==> config.mk <==
export PLATFORM = asap7
export DESIGN_NAME = barrel_shift_pipe
export DESIGN_NICKNAME = d
export VERILOG_FILES = /design/src/rtl/barrel_shift_pipe.sv
export SDC_FILE = /design/constraint.sdc
export NUM_CORES = 1
export LEC_CHECK = 0
export ABC_CLOCK_PERIOD_IN_PS = 280
export BUFFER_PORTS_ARGS = -buffer_cell BUFx4_ASAP7_75t_R
export CORE_MARGIN = 1
export CORE_UTILIZATION = 31
export CORNER = TC
export DETAILED_ROUTE_END_ITERATION = 10
export MAX_ROUTING_LAYER = M5
export PLACE_DENSITY = 0.53
export SYNTH_ARGS = -nofsm -noshare
export SYNTH_HDL_FRONTEND = slang
export SYNTH_SLANG_ARGS = --single-unit
==> constraint.sdc <==
# times in ps, capacitances in fF
create_clock -name clk -period 280 [get_ports clk]
set_input_delay 28 -clock clk [delete_from_list [all_inputs] [get_ports clk]]
set_output_delay 28 -clock clk [all_outputs]
set_load 1 [all_outputs]
==> src/rtl/barrel_shift_pipe.sv <==
// barrel_shift_pipe: parametrised pipelined barrel shifter.
// One register stage per shift-amount bit; stage k shifts by 2^k when its
// captured sha bit is set. Modes: rotate, logical, arithmetic (right only),
// mode 11 behaves as logical.
// Optional feature macro: BARREL_SHIFT_PIPE_FLAGS_EN adds out_zero, a
// registered (out_data == 0) flag valid alongside out_valid.
module barrel_shift_pipe #(
   parameter int WIDTH = 8,
   parameter int SHW   = $clog2(WIDTH)
) (
   input  logic             clk,
   input  logic             reset,
   input  logic             in_valid,
   output logic             in_ready,
   input  logic [WIDTH-1:0] in_data,
   input  logic             in_lr,
   input  logic [1:0]       in_mode,
   input  logic [SHW-1:0]   in_sha,
   output logic             out_valid,
   input  logic             out_ready,
`ifdef BARREL_SHIFT_PIPE_FLAGS_EN
   output logic             out_zero,
`endif
   output logic [WIDTH-1:0] out_data
);

   // Handshake: a transfer happens on a rising edge where valid and ready are
   // both high. The whole pipe advances in lockstep when the output register is
   // empty or being drained (advance); otherwise every stage, bubbles included,
   // holds. in_ready is that same advance term, so it is combinational from
   // out_ready and the final stage's valid bit. Input fields are only captured
   // on an input transfer; out_data is frozen while stalled.
   logic advance;

   assign advance  = out_ready | ~out_valid;
   assign in_ready = advance;

   // One power-of-two shift step. The sign fill is only used for arithmetic
   // right shifts; arithmetic left and mode 11 fall through to logical.
   function automatic logic [WIDTH-1:0] shift_by(
      input logic [WIDTH-1:0] x,
      input logic             lr,
      input logic [1:0]       mode,
      input logic             sgn,
      input int               s
   );
      logic [WIDTH-1:0] fill;
      fill = sgn ? ~({WIDTH{1'b1}} >> s) : '0;
      if (mode == 2'b00) begin
         if (lr) return (x >> s) | (x << (WIDTH - s));
         else    return (x << s) | (x >> (WIDTH - s));
      end else if (mode == 2'b10 && lr) begin
         return (x >> s) | fill;
      end else begin
         if (lr) return x >> s;
         else    return x << s;
      end
   endfunction

   for (genvar k = 0; k < SHW; k++) begin : g_stg
      localparam int S  = 1 << k;
      // Number of sha bits still needed by the stages after this one.
      localparam int RW = SHW - 1 - k;

      logic [WIDTH-1:0] src_data;
      logic [WIDTH-1:0] nxt_data;
      logic [WIDTH-1:0] data_q;
      logic             src_valid;
      logic             src_lr;
      logic             src_sgn;
      logic             src_bit;
      logic [1:0]       src_mode;
      logic             vld_q;

      if (k == 0) begin : g_in
         assign src_data  = in_data;
         assign src_valid = in_valid;
         assign src_lr    = in_lr;
         assign src_mode  = in_mode;
         assign src_sgn   = in_data[WIDTH-1];
         assign src_bit   = in_sha[0];
      end else begin : g_pipe
         assign src_data  = g_stg[k-1].data_q;
         assign src_valid = g_stg[k-1].vld_q;
         assign src_lr    = g_stg[k-1].g_meta.lr_q;
         assign src_mode  = g_stg[k-1].g_meta.mode_q;
         assign src_sgn   = g_stg[k-1].g_meta.sgn_q;
         assign src_bit   = g_stg[k-1].g_meta.sha_q[0];
      end

      assign nxt_data = src_bit ? shift_by(src_data, src_lr, src_mode, src_sgn, S)
                                : src_data;

      // Data and valid of this stage; reset clears both so out_data reads 0.
      always_ff @(posedge clk) begin
         if (reset) begin
            vld_q  <= 1'b0;
            data_q <= '0;
         end else if (advance) begin
            vld_q  <= src_valid;
            data_q <= nxt_data;
         end
      end

      // Control fields travel with the word; the last stage needs none.
      if (RW > 0) begin : g_meta
         logic          lr_q;
         logic          sgn_q;
         logic [1:0]    mode_q;
         logic [RW-1:0] sha_q;
         logic [RW-1:0] rest;

         if (k == 0) begin : g_r0
            assign rest = in_sha[SHW-1:1];
         end else begin : g_rk
            assign rest = g_stg[k-1].g_meta.sha_q[RW:1];
         end

         // Carry direction, mode, sign and remaining shift bits downstream.
         always_ff @(posedge clk) begin
            if (advance) begin
               lr_q   <= src_lr;
               sgn_q  <= src_sgn;
               mode_q <= src_mode;
               sha_q  <= rest;
            end
         end
      end
   end

   assign out_data  = g_stg[SHW-1].data_q;
   assign out_valid = g_stg[SHW-1].vld_q;

`ifdef BARREL_SHIFT_PIPE_FLAGS_EN
   // Zero flag registered together with the word entering the final stage.
   always_ff @(posedge clk) begin
      if (reset)        out_zero <= 1'b0;
      else if (advance) out_zero <= (g_stg[SHW-1].nxt_data == '0);
   end
`endif

endmodule
==> results of run 1 <==
[flip-flops by register name, indices dropped and copies added (netlist names)]
name                 cells
out_data                 8
g_stg.vld_q              2
g_stg.g_meta.sgn_q       2
g_stg.g_meta.lr_q        2
g_stg.g_meta.mode_q      4
g_stg.g_meta.sha_q       3
g_stg.data_q            16
out_valid                1
[layout make-up]
cell class                      instances  area (sq um)
Fill cell                             458          57.6
Multi-Input combinational cell        143          15.4
Sequential cell                        38          11.1
Timing Repair Buffer                   37          3.54
Tap cell                               70          2.04
Inverter                               34          1.55
Clock buffer                            6         0.481
Clock inverter                          2         0.146
[metrics by stage]
step / instance area, sq um / util [%] / instances / hold slack [ps]
2_1_floorplan: 29.6 / - / 231 / 34.8
3_3_place_gp: 33.2 / 36.1 / 316 / 57.8
3_5_place_dp: 33.2 / 36.1 / 316 / 56.5
4_1_cts: 34.2 / 37.2 / 329 / 0.332
5_1_grt: 34.3 / 37.3 / 330 / 8.06
6_report: 34.3 / 37.3 / 330 / 10.8
[what timing repair did]
action,in CTS,in global routing
hold endpoints to repair,6,1
hold buffers,5,1
setup endpoints to repair,1,1
resized for setup,2,1
[synth_stat cells, types with 4 or more instances]
master / number / area [sq um]
OA211x2_ASAP7_75t_R: 16 / 1.87
BUFx2_ASAP7_75t_R: 7 / 0.510
AND3x1_ASAP7_75t_R: 5 / 0.437
OA21x2_ASAP7_75t_R: 12 / 1.22
OA222x2_ASAP7_75t_R: 4 / 0.700
OAI21x1_ASAP7_75t_R: 5 / 0.583
NAND2x1_ASAP7_75t_R: 21 / 1.84
AO21x1_ASAP7_75t_R: 19 / 1.66
OR3x1_ASAP7_75t_R: 9 / 0.787
INVx1_ASAP7_75t_R: 33 / 1.44
OR2x2_ASAP7_75t_R: 5 / 0.437
AND2x2_ASAP7_75t_R: 11 / 0.962
OAI22x1_ASAP7_75t_R: 6 / 0.875
DFFHQNx1_ASAP7_75t_R: 38 / 11.1
AOI211x1_ASAP7_75t_R: 9 / 1.57
AOI21x1_ASAP7_75t_R: 6 / 0.700
[cells by family after synthesis]
group                  count (synthesis)
DFF                                   38
and+or+nand+nor                       61
buffers and inverters                 50
AOI/OAI and AO/OA                     82
[worst max-delay path, stage by stage (launching register included)]
cell,delay (ps)
DFFHQNx1_ASAP7_75t_R,67
NOR2x2_ASAP7_75t_R,22
INVx5_ASAP7_75t_R,25
BUFx3_ASAP7_75t_R,38
BUFx4_ASAP7_75t_R,31
[per-layer routing]
| layer | part of all wire, % | routed length (um) | global-route usage, % | up-vias |
|---|---|---|---|---|
| M1 | - | - | - | 858 |
| M2 | 46 | 240 | 11.8 | 1045 |
| M3 | 47 | 247 | 9.52 | 63 |
| M4 | 6.3 | 33 | 1.61 | 9 |
| M5 | 0.95 | 5 | 0.968 | 0 |
| M6 | 0 | 0 | - | 0 |
| M7 | 0 | 0 | - | - |
[power breakdown]
part	internal, W	switching [W]
Combinational	0.0000458	0.0000358
Clock	0.0000277	0.0000546
Sequential	0.000175	0.0000135
[cell usage in the layout (no fill, tap or decap), types with 4 or more instances in the layout]
master                count
NAND2x1_ASAP7_75t_R      21
BUFx2_ASAP7_75t_R        11
AND3x1_ASAP7_75t_R        5
DFFHQNx1_ASAP7_75t_R     38
OA21x2_ASAP7_75t_R       12
OA211x2_ASAP7_75t_R      16
BUFx4_ASAP7_75t_R        27
INVx1_ASAP7_75t_R        33
AND2x2_ASAP7_75t_R       11
AO21x1_ASAP7_75t_R       19
OAI22x1_ASAP7_75t_R       6
BUFx3_ASAP7_75t_R         4
OAI21x1_ASAP7_75t_R       5
AOI211x1_ASAP7_75t_R      9
OA222x2_ASAP7_75t_R       4
OR3x1_ASAP7_75t_R         9
AOI21x1_ASAP7_75t_R       6
OR2x2_ASAP7_75t_R         5
[final timing paths]
kind / depth (start not counted) / from / slack [ps] / end
setup / recovery: 4 / out_valid / 10 / in_ready
hold / removal: 3 / out_ready / 11 / g_stg[0].g_meta.mode_q[0]
setup reg to reg: 5 / out_valid / 35 / g_stg[0].data_q[7]
hold reg to reg: 1 / g_stg[1].vld_q / 52 / out_valid
==> run metrics, run 1 <==
area growth from synthesis to layout 15.9%; PwrDens between 10,000 and 15,000 nW/um^2; buffer cell driving the clock tree root BUFx2_ASAP7_75t_R; number of max-slew violations in the final report 0; placer congestion estimate a little over 0.5; post-synthesis register bit count 38; number of diodes added for antenna fixing 0; count of mapped cells out of synthesis between 200 and 250; xor and xnor area share after synthesis 0%; worst-path fanout max 24; number of vias after detailed routing approximately 2,000; Die Y 11.8 um; Port-buffer cells 27; HPWL after DPL a little under 400 um; CTS HTree Levels 2; # Post-CTS Setup Buffers 0; Pre-Repair DR Iteration Count 4; post-DR vias/cell roughly 6.0; post-detailed-route wirelength per cell approximately 1.6 um; ports placed on the boundary 28; unrepaired setup endpoints after global routing no; part of the cycle the worst path needs ~96%; count of nets after finishing 277; clock tree from TritonCTS done; area enclosed by the die boundary 138 sq um; startpoint class of the critical path flip-flop; die width roughly 12 um; crit end category output port; share of layout cells above drive strength 1 roughly 37%; adder-cell share of the synthesized area 0%; Post-Route Skew about 4.8 ps; Overall Global Routing Usage roughly 6.4%; simple logic cell fraction of the synthesized area a little under a fifth; maximum operating frequency approximately 3700 MHz; Design Power about 0.00035 W; maximum number of pins on one net before global-route repair 40; DRC Markers 0; total congestion overflow 0; final-report setup violation count 0; minimum clock period between 200 and 300 ps; area of the core 91.9 sq um; Worst Path Class, Setup flip-flop to output port; data required time at the worst endpoint approximately 250 ps; average instance area after synthesis ~0.13 sq um; Arr. time, crit path approximately 240 ps; Num Clock Sinks 38; post-route antenna net violation count 0; Async SR Flop Fraction 0%; initial standard-cell utilization of the core approximately a third; Main synth FF type DFFHQNx1_ASAP7_75t_R; Sum Neg Setup Slack 0 ps; worst skew pair latency roughly 52 ps; Slew headroom 66.8%; total leakage power 27.7 nW; sequential cell area fraction in the yosys report 37.5%; cell area after technology mapping slightly below 30 sq um; max-cap viol count 0; number of nets produced by synthesis roughly 250; global-route wire length before repair 878 um; Compound-Gate Fraction of Synth Area 33.3%; CTS Buf Count 5; DRC violation total after the first TritonRoute iteration 67; Yosys cell types 27; CTS clock-pin slew for the worst setup and hold paths around 37 ps; class of the tightest hold or removal check primary input to flip-flop; final hold vios 0; Synth warnings 1; via count of the first global-routing pass between 1,500 and 2,000; Setup WS post-layout just over 10 ps; main combinational cell family by area after synthesis compound AO/OA/AOI/OAI gates; floorplan row count 35; maximum VDD drop around 2400 uV; worst-case clock buffer depth 2; Worst Tran Pin Value between 100 and 150 ps; Detailed Route WL 526 um; run status finished, final reports clean; pre-CTS worst setup slack about 47 ps
No activity file was read; power rests on OpenSTA's default activity.
==> run 2: changes to the inputs <==
CELL_PAD_IN_SITES_DETAIL_PLACEMENT = 2   (was default)
CELL_PAD_IN_SITES_GLOBAL_PLACEMENT = 2   (was default)
PLACE_DENSITY = 0.72   (was 0.53)
RECOVER_POWER = 50   (was default)
==> run 2 against run 1 <==
Net effect: setup slack improved by 5.7 ps; total power increased by 3.8%; final cell count is 0.30% lower; via count up 3.9%; global-route usage is 0.72 points higher; critical endpoint is now g_stg[0].data_q[7]; largest cell class unchanged; largest power group unchanged.
==> run metrics, run 2 (synthesis gave the netlist of run 1 again) <==
run status finished, final reports clean; class of the tightest hold or removal check primary input to flip-flop; Arr. time, crit path 310 ps (+68 ps); clock tree from TritonCTS done; post-route antenna net violation count 0 (unchanged); number of vias after detailed routing 2,053 (+3.9%); Worst Path Class, Setup flip-flop to flip-flop; max-cap viol count 0 (unchanged); total leakage power 27.8 nW (+0.43%); worst skew pair latency 54 ps (about the same); CTS clock-pin slew for the worst setup and hold paths 36 ps (about the same); post-DR vias/cell 6.24 (+4.3%); CTS Buf Count 5 (unchanged); leading cell type in the layout, fill and taps excluded DFFHQNx1_ASAP7_75t_R; number of diodes added for antenna fixing 0 (unchanged); Post-Route Skew 4.54 ps (-0.284 ps); PwrDens 10,700 nW/um^2 (+3.7%); pre-CTS worst setup slack 59.8 ps (+13.1 ps); placer congestion estimate 0.508 (-1.9%); flip-flop count of the largest register, all copies and words added 16 (unchanged); floorplan row count 35 (unchanged); Setup WS post-layout 16.0 ps (+5.73 ps); Detailed Route WL 588 um (+12%); total congestion overflow 0 (unchanged); Pre-Repair DR Iteration Count 3 (-1); share of layout cells above drive strength 1 36.7% (-0.24 points); DRC violation total after the first TritonRoute iteration 50 (-25%); number of max-slew violations in the final report 0 (unchanged); data required time at the worst endpoint 326 ps (+74 ps); # Post-CTS Setup Buffers 0 (unchanged); area enclosed by the die boundary 138 sq um (unchanged); multi-input logic area 15.4 sq um (unchanged); Worst Tran Pin Value 161 ps (+55.2 ps); crit end category flip-flop; part of the cycle the worst path needs 94.3% (-2.0 points); area of the core 91.9 sq um (unchanged); global-route wire length before repair 973 um (+11%); ports placed on the boundary 28 (unchanged); final-layout fill cell count 575 (+26%); post-detailed-route wirelength per cell 1.79 um (+12%); HPWL after DPL 450 um (+14%); die width 11.8 um (unchanged); Num Clock Sinks 38 (unchanged); register with the most flip-flops g_stg.data_q; maximum operating frequency 3790 MHz (+2.2%); Slew headroom 49.6% (-17 points); Sum Neg Setup Slack 0 ps (unchanged); CTS HTree Levels 2 (unchanged); minimum clock period 264 ps (-5.73 ps); worst-path fanout max 39 (+63%); Port-buffer cells 27 (unchanged); Overall Global Routing Usage 7.12% (+0.72 points); worst-case clock buffer depth 2 (unchanged); via count of the first global-routing pass 2,046 (+7.7%); area growth from synthesis to layout 16.0% (about the same); initial standard-cell utilization of the core 32.2% (unchanged); count of nets after finishing 276 (-0.36%); maximum number of pins on one net before global-route repair 40 (unchanged); top library cells by usage in the layout, fill and taps aside DFFHQNx1_ASAP7_75t_R (38), INVx1_ASAP7_75t_R (33), BUFx4_ASAP7_75t_R (27), NAND2x1_ASAP7_75t_R (21), AO21x1_ASAP7_75t_R (19); Die Y 11.8 um (unchanged); unrepaired setup endpoints after global routing no; final hold vios 0 (unchanged); startpoint class of the critical path flip-flop; DRC Markers 0 (unchanged); buffer cell driving the clock tree root BUFx2_ASAP7_75t_R; maximum VDD drop 1880 uV (-22%); Seq. cell area 11.1 sq um (unchanged); final-report setup violation count 0 (unchanged)
run 2: cell count changes in the layout (fill, tap and decap cells not counted), sizes merged:
cell | previous run | this run
BUF | 43 | 44
INV | 36 | 34
run 2: layer usage:
metal / routed length, um / up-vias / share of wire, % / GRT usage [%]
M4: 28 / 13 / 4.8 / 1.49
M1: - / 856 / - / -
M5: 12 / 0 / 2.0 / 1.51
M7: 0 / - / 0 / -
M2: 257 / 1124 / 44 / 12.4
M6: 0 / 0 / 0 / -
M3: 290 / 60 / 49 / 11.1
run 2: power breakdown:
part           switching [W]  leakage [nW]  total (W)  internal, W
clock              0.0000521         0.853  0.0000951    0.0000430
sequential         0.0000137          8.62   0.000189     0.000175
combinational      0.0000362          18.3  0.0000819    0.0000456
run 2: final timing paths:
check	startpoint	endpoint	slack, ps	depth (start not counted)
setup reg to reg	out_valid	g_stg[0].data_q[7]	16	5
setup / recovery	out_valid	g_stg[0].data_q[7]	16	5
hold / removal	reset	out_data[0]	2	2
hold reg to reg	g_stg[1].vld_q	out_valid	56	1
run 2: final cells by class:
type / count / area share (%)
Timing Repair Buffer: 36 / 10.1
Inverter: 34 / 4.42
Multi-Input combinational cell: 143 / 45.0
Tap cell: 70 / 5.95
Clock buffer: 8 / 2.21
Sequential cell: 38 / 32.3
run 2: what timing repair did:
| item | in CTS | in global routing |
|---|---|---|
| setup endpoints to repair | 1 | 0 |
| hold buffers | 3 | 1 |
| endpoints found under the hold margin | 3 | 1 |
| resized for setup | 1 | 0 |
run 2: worst max-delay path, stage by stage (launching register included):
cell and delay, ps:
DFFHQNx1_ASAP7_75t_R 67, NOR2x2_ASAP7_75t_R 18, BUFx2_ASAP7_75t_R 79, OR3x1_ASAP7_75t_R 36, OA211x2_ASAP7_75t_R 26, OA21x2_ASAP7_75t_R 21
run 2: metrics by stage:
| step | total power [W] | area [sq um] | std cells | hold slack (ps) | utilization [%] |
|---|---|---|---|---|---|
| floorplan | 0.000258 | 29.6 | 231 | 34.8 | - |
| global placement | 0.000277 | 33.3 | 317 | 57.7 | 36.3 |
| detailed placement | 0.000278 | 33.3 | 317 | 57.1 | 36.3 |
| CTS | 0.000369 | 34.3 | 328 | 0.752 | 37.3 |
| global route | 0.000378 | 34.3 | 329 | 0.368 | 37.3 |
| finish | 0.000366 | 34.3 | 329 | 2.04 | 37.3 |
==> run 3: changes to the inputs <==
ABC_CLOCK_PERIOD_IN_PS = 230   (was 280)
PLACE_DENSITY = 0.74   (was 0.72)
clock period = 230 ps   (was 280 ps; I/O delays follow)
==> run 3 against run 2 <==
Net effect: wire length increased by 3.1%; global-route usage grew 0.18 points; clock skew up 0.64 ps; core utilization grew 1.4 points; combinational power grew 26%; cell area grew 3.7%; total power increased by 40%; register-to-register slack got worse by 8 ps; critical path type unchanged; critical endpoint unchanged; largest cell class unchanged.
==> run metrics, run 3 (synthesis gave the netlist of run 1 again) <==
global-route wire length before repair 998 um (+2.6%); CTS HTree Levels 2 (unchanged); run status finished, final reports clean; leading cell type in the layout, fill and taps excluded DFFHQNx1_ASAP7_75t_R; via count of the first global-routing pass 2,088 (+2.1%); total leakage power 30.1 nW (+8.4%); unrepaired setup endpoints after global routing no; maximum number of pins on one net before global-route repair 28 (-30%); number of standard cells in the final layout excluding fillers 336 (+2.1%); minimum clock period 222 ps (-42.2 ps); Post-Route Skew 5.18 ps (+0.643 ps); startpoint class of the critical path flip-flop; Slew headroom 68.5% (+19 points); DRC violation total after the first TritonRoute iteration 38 (-24%); largest delay contributor family on the critical path flip-flops; Cell Count Post-Placement 322 (+1.6%); share of layout cells above drive strength 1 38.3% (+1.7 points); maximum VDD drop 3400 uV (+81%); crit end category flip-flop; number of vias after detailed routing 2,041 (-0.58%); DRC Markers 0 (unchanged); Buf/Inv on CP 2 (+1); Port-buffer cells 27 (unchanged); post-route antenna net violation count 0 (unchanged); area growth from synthesis to layout 20.2%; area of the core 91.9 sq um (unchanged); number of max-slew violations in the final report 0 (unchanged); data required time at the worst endpoint 284 ps (-42 ps); Crit path largest cell delay 69 ps (-10 ps); placer congestion estimate 0.537 (+5.5%); ports placed on the boundary 28 (unchanged); Seq. cell area 11.1 sq um (unchanged); Worst Tran Pin Value 101 ps (-60.4 ps); worst-path fanout max 12 (-69%); final-layout fill cell count 564 (-1.9%); Num Clock Sinks 38 (unchanged); initial standard-cell utilization of the core 32.2% (unchanged); post-DR vias/cell 6.07 (-2.7%); buffer cell driving the clock tree root BUFx2_ASAP7_75t_R; die width 11.8 um (unchanged); Sum Neg Setup Slack 0 ps (unchanged); flip-flop count of the largest register, all copies and words added 16 (unchanged); Arr. time, crit path 276 ps (-34 ps); top library cells by usage in the layout, fill and taps aside DFFHQNx1_ASAP7_75t_R (38), INVx1_ASAP7_75t_R (33), BUFx4_ASAP7_75t_R (27), NAND2x1_ASAP7_75t_R (21), AO21x1_ASAP7_75t_R (19); final-report setup violation count 0 (unchanged); number of diodes added for antenna fixing 0 (unchanged); cell with the largest stage delay on the worst path DFFHQNx1_ASAP7_75t_R; clock tree from TritonCTS done; PwrDens 14,400 nW/um^2 (+35%); CTS Buf Count 5 (unchanged); final hold vios 0 (unchanged); worst-case clock buffer depth 2 (unchanged); maximum operating frequency 4510 MHz (+19%); critical path, cell by cell NOR2x2 > BUFx3 > BUFx4f > OR3x1 > OA211x2 > OA21x2; worst skew pair latency 55 ps (about the same); Die Y 11.8 um (unchanged); Worst Path Class, Setup flip-flop to flip-flop; class of the tightest hold or removal check primary input to flip-flop; post-detailed-route wirelength per cell 1.80 um (+0.91%); Pre-Repair DR Iteration Count 3 (unchanged); multi-input logic area 15.4 sq um (unchanged); part of the cycle the worst path needs 96.5% (+2.2 points); Overall Global Routing Usage 7.30% (+0.18 points); HPWL after DPL 466 um (+3.4%); Detailed Route WL 606 um (+3.1%); area enclosed by the die boundary 138 sq um (unchanged); floorplan row count 35 (unchanged); total congestion overflow 0 (unchanged); max-cap viol count 0 (unchanged); register with the most flip-flops g_stg.data_q; Design Power 0.000514 W (+40%); CTS clock-pin slew for the worst setup and hold paths 39 ps (+3 ps); count of nets after finishing 283 (+2.5%)
## run 3: worst register-to-register path, stage delays in order, from the launching register on
cell	delay, ps
DFFHQNx1_ASAP7_75t_R	69
NOR2x2_ASAP7_75t_R	20
BUFx3_ASAP7_75t_R	24
BUFx4f_ASAP7_75t_R	25
OR3x1_ASAP7_75t_R	31
OA211x2_ASAP7_75t_R	35
OA21x2_ASAP7_75t_R	19
## run 3: layout make-up
cell class	instances	area share [%]
well taps	70	5.74
clock inverters	1	0.205
clock buffers	7	3.49
multi-input cells	143	43.4
inverters	34	4.26
flip-flops and latches	38	31.2
repair buffers	43	11.7
## run 3: through the flow
step	instance area (sq um)	hold WS, ps	setup WS [ps]	util (%)
floorplan	29.6	29.8	32.6	-
global placement	33.8	55.8	29.0	36.7
detailed placement	33.8	55.9	24.2	36.7
CTS	35.6	1.55	0.232	38.7
global route	35.6	0.0754	0.216	38.7
finish	35.6	4.72	8.11	38.7
## run 3: report_power, final
part	leakage (nW)	switching (W)	internal, W
sequential	8.62	0.0000162	0.000213
clock	1.85	0.0000714	0.000110
combinational	19.6	0.0000454	0.0000574
total	30.1	0.000133	0.000381
## run 3: worst paths after layout
check	startpoint	end	slack [ps]	cells after the start
worst max register to register	out_valid	g_stg[0].data_q[7]	8	6
worst min-delay path	out_ready	g_stg[0].g_meta.mode_q[0]	5	3
worst max-delay path	out_valid	g_stg[0].data_q[7]	8	6
worst min register to register	g_stg[1].vld_q	out_valid	55	1
## run 3: layer usage
metal  track usage (%)  vias to the layer above  routed length (um)
M1                   -                      870                   -
M2                12.9                     1107                 274
M3                11.2                       52                 293
M4                1.49                       12                  23
M5                1.63                        0                  15
M6                   -                        0                   0
M7                   -                        -                   0
## run 3: repair_timing
item	CTS	global route
pin swaps	1	1
gates resized for setup	3	1
setup buffers	2	1
hold endpoints to repair	5	0
setup endpoints to repair	1	2
hold buffers	5	0
